## src/rtl/spe_accumulator_pkg.sv

```systemverilog
`default_nettype none
// ============================================================================
// Module   : spe_accumulator_pkg
// Brief    : Shared opcodes, default widths and FSM state type for the SPE.
// Revision : 1.0
// ============================================================================
package spe_accumulator_pkg;

    localparam logic [3:0] OP_TIMESTEP_DONE  = 4'd15;
    localparam int         DEFAULT_SUM_W     = 14;
    localparam int         DEFAULT_VMEM_W    = 16;
    localparam int         DEFAULT_THRESHOLD = 64;
    localparam int         ACC_W             = 17;

    typedef enum logic [1:0] {
        ST_COLLECT = 2'd0,
        ST_UPDATE  = 2'd1,
        ST_FIRE    = 2'd2,
        ST_SEND    = 2'd3
    } spe_state_e;

endpackage
`default_nettype wire

```

## src/rtl/spe_vmem.sv

```systemverilog
`default_nettype none
// ============================================================================
// Module   : spe_vmem
// Brief    : Membrane-potential register file, async clear, 1R (comb) / 1W.
// Revision : 1.0
// ============================================================================
module spe_vmem
    import spe_accumulator_pkg::*;
#(
    parameter int NUM_NEURONS = 89,
    parameter int VMEM_W      = DEFAULT_VMEM_W,
    parameter int ADDR_W      = 7
) (
    input  logic                     clk,
    input  logic                     rst_n,
    input  logic [ADDR_W-1:0]        i_rd_addr,
    output logic signed [VMEM_W-1:0] o_rd_data,
    input  logic                     i_wr_en,
    input  logic [ADDR_W-1:0]        i_wr_addr,
    input  logic signed [VMEM_W-1:0] i_wr_data
);

    logic signed [VMEM_W-1:0] r_mem [NUM_NEURONS];

    always_ff @(posedge clk or negedge rst_n) begin
        if (!rst_n) begin
            for (int i = 0; i < NUM_NEURONS; i++) begin
                r_mem[i] <= '0;
            end
        end else if (i_wr_en) begin
            r_mem[i_wr_addr] <= i_wr_data;
        end
    end

    assign o_rd_data = r_mem[i_rd_addr];

endmodule
`default_nettype wire

```

## src/rtl/spe_accumulator.sv

```systemverilog
`default_nettype none
// ============================================================================
// Module   : spe_accumulator
// Brief    : Gathers NUM_PPE partial sums per neuron, integrates into vmem,
//            fires against THRESHOLD. Define SPE_LEAK_EN to enable leak.
// Revision : 1.0
// ============================================================================
module spe_accumulator
    import spe_accumulator_pkg::*;
#(
    parameter int NUM_PPE     = 5,
    parameter int SUM_W       = DEFAULT_SUM_W,
    parameter int VMEM_W      = DEFAULT_VMEM_W,
    parameter int NUM_NEURONS = 89,
    parameter int THRESHOLD   = DEFAULT_THRESHOLD,
    parameter int LEAK        = 1
) (
    input  logic                    clk,
    input  logic                    rst_n,
    input  logic                    in_valid,
    output logic                    in_ready,
    input  logic [3:0]              in_opcode,
    input  logic signed [SUM_W-1:0] in_data,
    output logic                    out_valid,
    input  logic                    out_ready,
    output logic [6:0]              out_addr,
    output logic                    out_spike,
    output logic [1:0]              out_ts,
    output logic                    err,
    output logic                    busy
);

    localparam int                        c_sum_w     = ((VMEM_W > ACC_W) ? VMEM_W : ACC_W) + 1;
    localparam logic [3:0]                c_num_ppe   = 4'(NUM_PPE);
    localparam logic [NUM_PPE-1:0]        c_mask_full = {NUM_PPE{1'b1}};
    localparam logic [6:0]                c_last_nidx = 7'(NUM_NEURONS - 1);
    localparam logic signed [VMEM_W-1:0]  c_threshold = VMEM_W'(THRESHOLD);
    localparam logic signed [c_sum_w-1:0] c_vmax = {{(c_sum_w-VMEM_W+1){1'b0}}, {(VMEM_W-1){1'b1}}};
    localparam logic signed [c_sum_w-1:0] c_vmin = {{(c_sum_w-VMEM_W+1){1'b1}}, {(VMEM_W-1){1'b0}}};

    spe_state_e                 r_state;
    spe_state_e                 w_state_nxt;
    logic signed [ACC_W-1:0]    r_acc;
    logic [NUM_PPE-1:0]         r_mask;
    logic [6:0]                 r_nidx;
    logic [1:0]                 r_ts;
    logic signed [VMEM_W-1:0]   r_v;
    logic                       r_spike;
    logic                       r_err;

    logic                       w_in_xfer;
    logic                       w_is_src;
    logic                       w_is_ts;
    logic [NUM_PPE-1:0]         w_op_bit;
    logic                       w_dup;
    logic signed [ACC_W-1:0]    w_data_ext;
    logic signed [VMEM_W-1:0]   w_vmem_rd;
    logic signed [c_sum_w-1:0]  w_sum;
    logic signed [VMEM_W-1:0]   w_v_sat;
    logic signed [VMEM_W-1:0]   w_v_leak;
    logic signed [VMEM_W-1:0]   w_v_new;
    logic                       w_spike;

    assign w_in_xfer  = in_valid && in_ready;
    assign w_is_src   = (in_opcode < c_num_ppe);
    assign w_is_ts    = (in_opcode == OP_TIMESTEP_DONE);
    assign w_op_bit   = NUM_PPE'(1) << in_opcode;
    assign w_dup      = w_is_src && ((r_mask & w_op_bit) != '0);
    assign w_data_ext = ACC_W'(in_data);

    // ---------------- FSM ----------------
    always_ff @(posedge clk or negedge rst_n) begin
        if (!rst_n) begin
            r_state <= ST_COLLECT;
        end else begin
            r_state <= w_state_nxt;
        end
    end

    always_comb begin
        w_state_nxt = r_state;
        in_ready    = 1'b0;
        out_valid   = 1'b0;
        busy        = 1'b1;
        case (r_state)
            ST_COLLECT: begin
                in_ready = 1'b1;
                busy     = 1'b0;
                if (w_in_xfer && w_is_src && !w_dup && ((r_mask | w_op_bit) == c_mask_full)) begin
                    w_state_nxt = ST_UPDATE;
                end
            end
            ST_UPDATE: w_state_nxt = ST_FIRE;
            ST_FIRE:   w_state_nxt = ST_SEND;
            ST_SEND: begin
                out_valid = 1'b1;
                if (out_ready) begin
                    w_state_nxt = ST_COLLECT;
                end
            end
            default: w_state_nxt = ST_COLLECT;
        endcase
    end

    // ---------------- Integrate, saturate, leak, fire ----------------
    assign w_sum = c_sum_w'(w_vmem_rd) + c_sum_w'(r_acc);

    always_comb begin
        if (w_sum > c_vmax) begin
            w_v_sat = c_vmax[VMEM_W-1:0];
        end else if (w_sum < c_vmin) begin
            w_v_sat = c_vmin[VMEM_W-1:0];
        end else begin
            w_v_sat = w_sum[VMEM_W-1:0];
        end
    end

`ifdef SPE_LEAK_EN
    localparam logic signed [VMEM_W-1:0] c_leak = VMEM_W'(LEAK);

    // Leak never pushes a positive potential below zero.
    always_comb begin
        w_v_leak = r_v;
        if (r_v >= c_leak) begin
            w_v_leak = r_v - c_leak;
        end else if (!r_v[VMEM_W-1] && (r_v != '0)) begin
            w_v_leak = '0;
        end
    end
`else
    wire logic w_unused_leak = |LEAK;

    always_comb begin
        w_v_leak = r_v;
    end
`endif

    always_comb begin
        w_spike = (w_v_leak >= c_threshold);
        w_v_new = w_spike ? (w_v_leak - c_threshold) : w_v_leak;
    end

    // ---------------- Datapath registers ----------------
    always_ff @(posedge clk or negedge rst_n) begin
        if (!rst_n) begin
            r_acc   <= '0;
            r_mask  <= '0;
            r_nidx  <= '0;
            r_ts    <= 2'd1;
            r_v     <= '0;
            r_spike <= 1'b0;
            r_err   <= 1'b0;
        end else begin
            r_err <= 1'b0;
            case (r_state)
                ST_COLLECT: begin
                    if (w_in_xfer) begin
                        if (w_is_src) begin
                            if (w_dup) begin
                                r_err <= 1'b1;
                            end else begin
                                r_acc  <= r_acc + w_data_ext;
                                r_mask <= r_mask | w_op_bit;
                            end
                        end else if (w_is_ts) begin
                            // Timestep close also flushes an incomplete group.
                            r_nidx <= '0;
                            r_ts   <= r_ts + 2'd1;
                            r_acc  <= '0;
                            r_mask <= '0;
                            r_err  <= |r_mask;
                        end else begin
                            r_err <= 1'b1;
                        end
                    end
                end
                ST_UPDATE: r_v <= w_v_sat;
                ST_FIRE: begin
                    r_spike <= w_spike;
                    r_acc   <= '0;
                    r_mask  <= '0;
                end
                ST_SEND: begin
                    if (out_ready) begin
                        r_nidx <= (r_nidx == c_last_nidx) ? 7'd0 : r_nidx + 7'd1;
                    end
                end
                default: ;
            endcase
        end
    end

    spe_vmem #(
        .NUM_NEURONS (NUM_NEURONS),
        .VMEM_W      (VMEM_W),
        .ADDR_W      (7)
    ) u_vmem (
        .clk       (clk),
        .rst_n     (rst_n),
        .i_rd_addr (r_nidx),
        .o_rd_data (w_vmem_rd),
        .i_wr_en   (r_state == ST_FIRE),
        .i_wr_addr (r_nidx),
        .i_wr_data (w_v_new)
    );

    assign out_addr  = r_nidx;
    assign out_spike = r_spike;
    assign out_ts    = r_ts;
    assign err       = r_err;

endmodule
`default_nettype wire

```

## config.mk

```make
export PLATFORM = ihp-sg13g2
export DESIGN_NAME = spe_accumulator
export DESIGN_NICKNAME = d
export VERILOG_FILES = /design/src/rtl/spe_accumulator_pkg.sv /design/src/rtl/spe_vmem.sv /design/src/rtl/spe_accumulator.sv
export SDC_FILE = /design/constraint.sdc
export NUM_CORES = 2
export LEC_CHECK = 0
export BUFFER_PORTS_ARGS = -buffer_cell sg13g2_buf_2
export CAP_MARGIN = 40
export CELL_PAD_IN_SITES_DETAIL_PLACEMENT = 0
export CELL_PAD_IN_SITES_GLOBAL_PLACEMENT = 1
export CORE_MARGIN = 20
export CORE_UTILIZATION = 30
export CTS_CLUSTER_SIZE = 5
export DETAILED_ROUTE_END_ITERATION = 10
export PLACE_DENSITY = 0.58
export SLEW_MARGIN = 20
export SYNTH_ARGS = -nofsm -noshare
export SYNTH_HDL_FRONTEND = slang
export SYNTH_SLANG_ARGS = --single-unit
```

## constraint.sdc

```tcl
create_clock -name clk -period 6.2 [get_ports clk]
set_input_delay 1.24 -clock clk [delete_from_list [all_inputs] [get_ports clk]]
set_output_delay 1.24 -clock clk [all_outputs]
set_load 0.005 [all_outputs]
```

==> impl_metrics.toml <==
[run_status]
outcome = "finished with violations"
violations = "fanout limit"

[timing]
period_needed_ns = 4.55
relSlewSlack_pct = 59.1
tightest_slew_ns = 1.03
tns_ns = 0
slew_viol_final = 0
rsz0062_at_grt = "false"
fmax_ghz = 0.220
fin_crit_sh_pct = 73.4
hold_viol = 0
clock_skew_ns = 0.0271
drv_fanout = 1
finalSetupViolCount = 0

[grt]
grt_util_all_layers_pct = 7.99
grt_pass1_vias = 50988
grt_max_degree = 17
grt_overflow = 0
antenna_found_initial = 4
grt_pass1_wl_um = 438000

[die]
die_h_um = 693
dieArea_um2 = 480000
num_rows = 171
taps = 0
ioPinCount = 36
die_w_um = 693
start_util_pct = 30.3
core_area_um2 = 422000

[pwr]
p_leak_nw = 18300
ir_drop_v = 0.00319
clockPowerShare_pct = 39.3
netSwitchingFraction_pct = 23.1
power_per_cell_area_nw_per_um2 = 229
power_frac_seq_pct = 41.0
share_comb_of_total_power_pct = 19.7
p_int_w = 0.0258
switching_power_w = 0.00774

[setup_path]
startpoint_type = "flop"
cp.arrival_ns = 4.87
crit_type = "reg -> reg"
required_ns = 6.52
cp_max_fo = 8
cp-end-kind = "flop"

[yosys]
netlist_instances = 5623
ys_ff_latch = 1475
seq_area_frac_synth_pct = 56.5
yosysWarningCount = 1
syn-num-nets = 5645
synth_cell_types = 37
avgSynthCellArea_um2 = 22.7
synthesis.area_um2 = 128000

[cells_and_area]
drive_gt1_share_pct = 7.40
areaGrowthSynthToFinish_pct = 14.6
antenna_cells = 0
final_cell_mix = "dfrbpq_1 (1475), buf_1 (962), mux2_1 (772)"
nets = 6375
final_area_um2 = 146000
fillers = 25669
final_common_cell = "dfrbpq_1"

[cts]
numCtsBuffers = 376
clock_path_buffers = 4
clk_pin_slew_worst_paths_ns = 0.02
clk_latency_ns = 0.47
cts_tree = "done"
htreeDepth = 6
hold_buffers = 0
cts_root_buf = "buf_16"
post-cts-setup-buffer-count = 0
postCtsResizedCells = 0
cts.sinks = 1475

[min_path]
hp-class = "reg -> reg"

[routing]
remaining_drc_errors = 0
dr.pass1.iters = 5
drt_iter0_markers = 2436
wl_um = 306000
via_per_inst = 7.45
wl_per_cell_um = 48.0
antenna_left = 0
vias = 47480

[placed_design]
placed_area_um2 = 128000
dp_hpwl_um = 230000
port_buffers = 35
gp_congestion = 0.476

[flow_run]
maxCapViolCount = 0
## per-layer routing
layer	global-route usage [%]	part of all wire, %	up-vias	routed length, um
Metal2	18.1	50	23647	153000
Metal4	0.149	2.2	14	6640
Metal3	14.0	48	764	146000
Metal1	-	-	23055	-
Metal5	0	0.029	-	88
## cell type report
class                      count  area, um^2  share of cell area, %
timing repair buffer        1017        7490                   5.11
sequential                  1475       72300                   49.3
clock buffer                 401       18200                   12.4
multi-input combinational   3446       48400                   33.0
inverter                      37         203                  0.139
## logic make-up after synthesis
family	count (synthesis)	synth area share, %
AND/OR/NAND/NOR	1220	7.40
XOR/XNOR	46	0.522
buffers and inverters	702	5.65
multiplexers	1152	22.3
AO/OA/AOI/OAI	1028	7.61
flip-flops	1475	56.5
## synth_stat cells (all sizes together)
cell    instances  area [um^2]
or3            13          165
inv            37          203
nor2b          19          172
or2             6         54.4
nor4            9          109
nand2b         39          354
nand3b          8          102
buf           665         7020
xnor2          35          508
and3            9          114
a21oi         617         5630
a21o           25          318
mux4          380        14500
and4            4         58.1
and2           11         99.8
xor2           11          160
nor2          661         4800
nand3          33          299
a22oi          40          434
or4             3         43.5
a221oi         39          566
mux2          772        14000
dfrbpq       1475        72300
o21ai         307         2790
nor3           45          437
nand4           8         87.1
nand2         352         2560
## final timing paths
kind                                         start                             to  slack, ns  depth (start not counted)
min in group asynchronous                    rst_n  u_vmem.r_mem[325]$_DFFE_PN0P_       1.31                          2
min reg2reg                  out_ts[1]$_DFFE_PN0P_          out_ts[1]$_DFFE_PN0P_       0.28                          1
max                        out_addr[0]$_DFFE_PN0P_             r_v[4]$_DFFE_PN0P_       1.65                         19
min                          out_ts[1]$_DFFE_PN0P_          out_ts[1]$_DFFE_PN0P_       0.28                          1
max reg2reg                out_addr[0]$_DFFE_PN0P_             r_v[4]$_DFFE_PN0P_       1.65                         19
max in group asynchronous                    rst_n  u_vmem.r_mem[996]$_DFFE_PN0P_       3.38                          9
## worst max-delay path, stage by stage, from the launching register on
cell and delay, ns:
dfrbpq_1 0.32, buf_1 0.44, buf_1 0.30, buf_1 0.27, buf_1 0.33, mux4_1 0.31
mux2_1 0.13, nand2_1 0.06, a221oi_1 0.12, a221oi_1 0.23, nand3b_1 0.14, nand3_1 0.16
a21o_1 0.21, o21ai_1 0.12, nand4_1 0.25, a221oi_1 0.19, nor2_1 0.08, o21ai_1 0.37
buf_1 0.26, o21ai_1 0.11
## sequential cells by signal (all words and copies together), names as in the netlist
register	cells
out_addr	7
r_v	16
err	1
out_spike	1
u_vmem.r_mem	1424
out_ts	2
r_acc	17
r_state	2
r_mask	5
## through the flow
| stage | util, % | hold slack, ns | worst slack [ns] | power, W | instances |
|---|---|---|---|---|---|
| finish | 34.7 | 0.276 | 1.65 | 0.0335 | 6376 |
| CTS | 34.7 | 0.281 | 1.73 | 0.0336 | 6376 |
| detailed placement | 30.4 | 0.273 | 1.72 | 0.0205 | 5975 |
| global route | 34.7 | 0.292 | 1.34 | 0.0345 | 6376 |
| global placement | 30.4 | 0.267 | 1.75 | 0.0205 | 5975 |
| floorplan | - | 0.262 | 2.89 | 0.0186 | 5623 |
## power groups by stage
stage / combinational, W / sequential (W) / clock (W)
detailed placement: 0.00665 / 0.0138 / 0
global placement: 0.00663 / 0.0138 / 0
finish: 0.00662 / 0.0138 / 0.0132
CTS: 0.00667 / 0.0138 / 0.0132
floorplan: 0.00486 / 0.0137 / 0
global route: 0.00709 / 0.0138 / 0.0136
(Power assumes the default switching activity.)
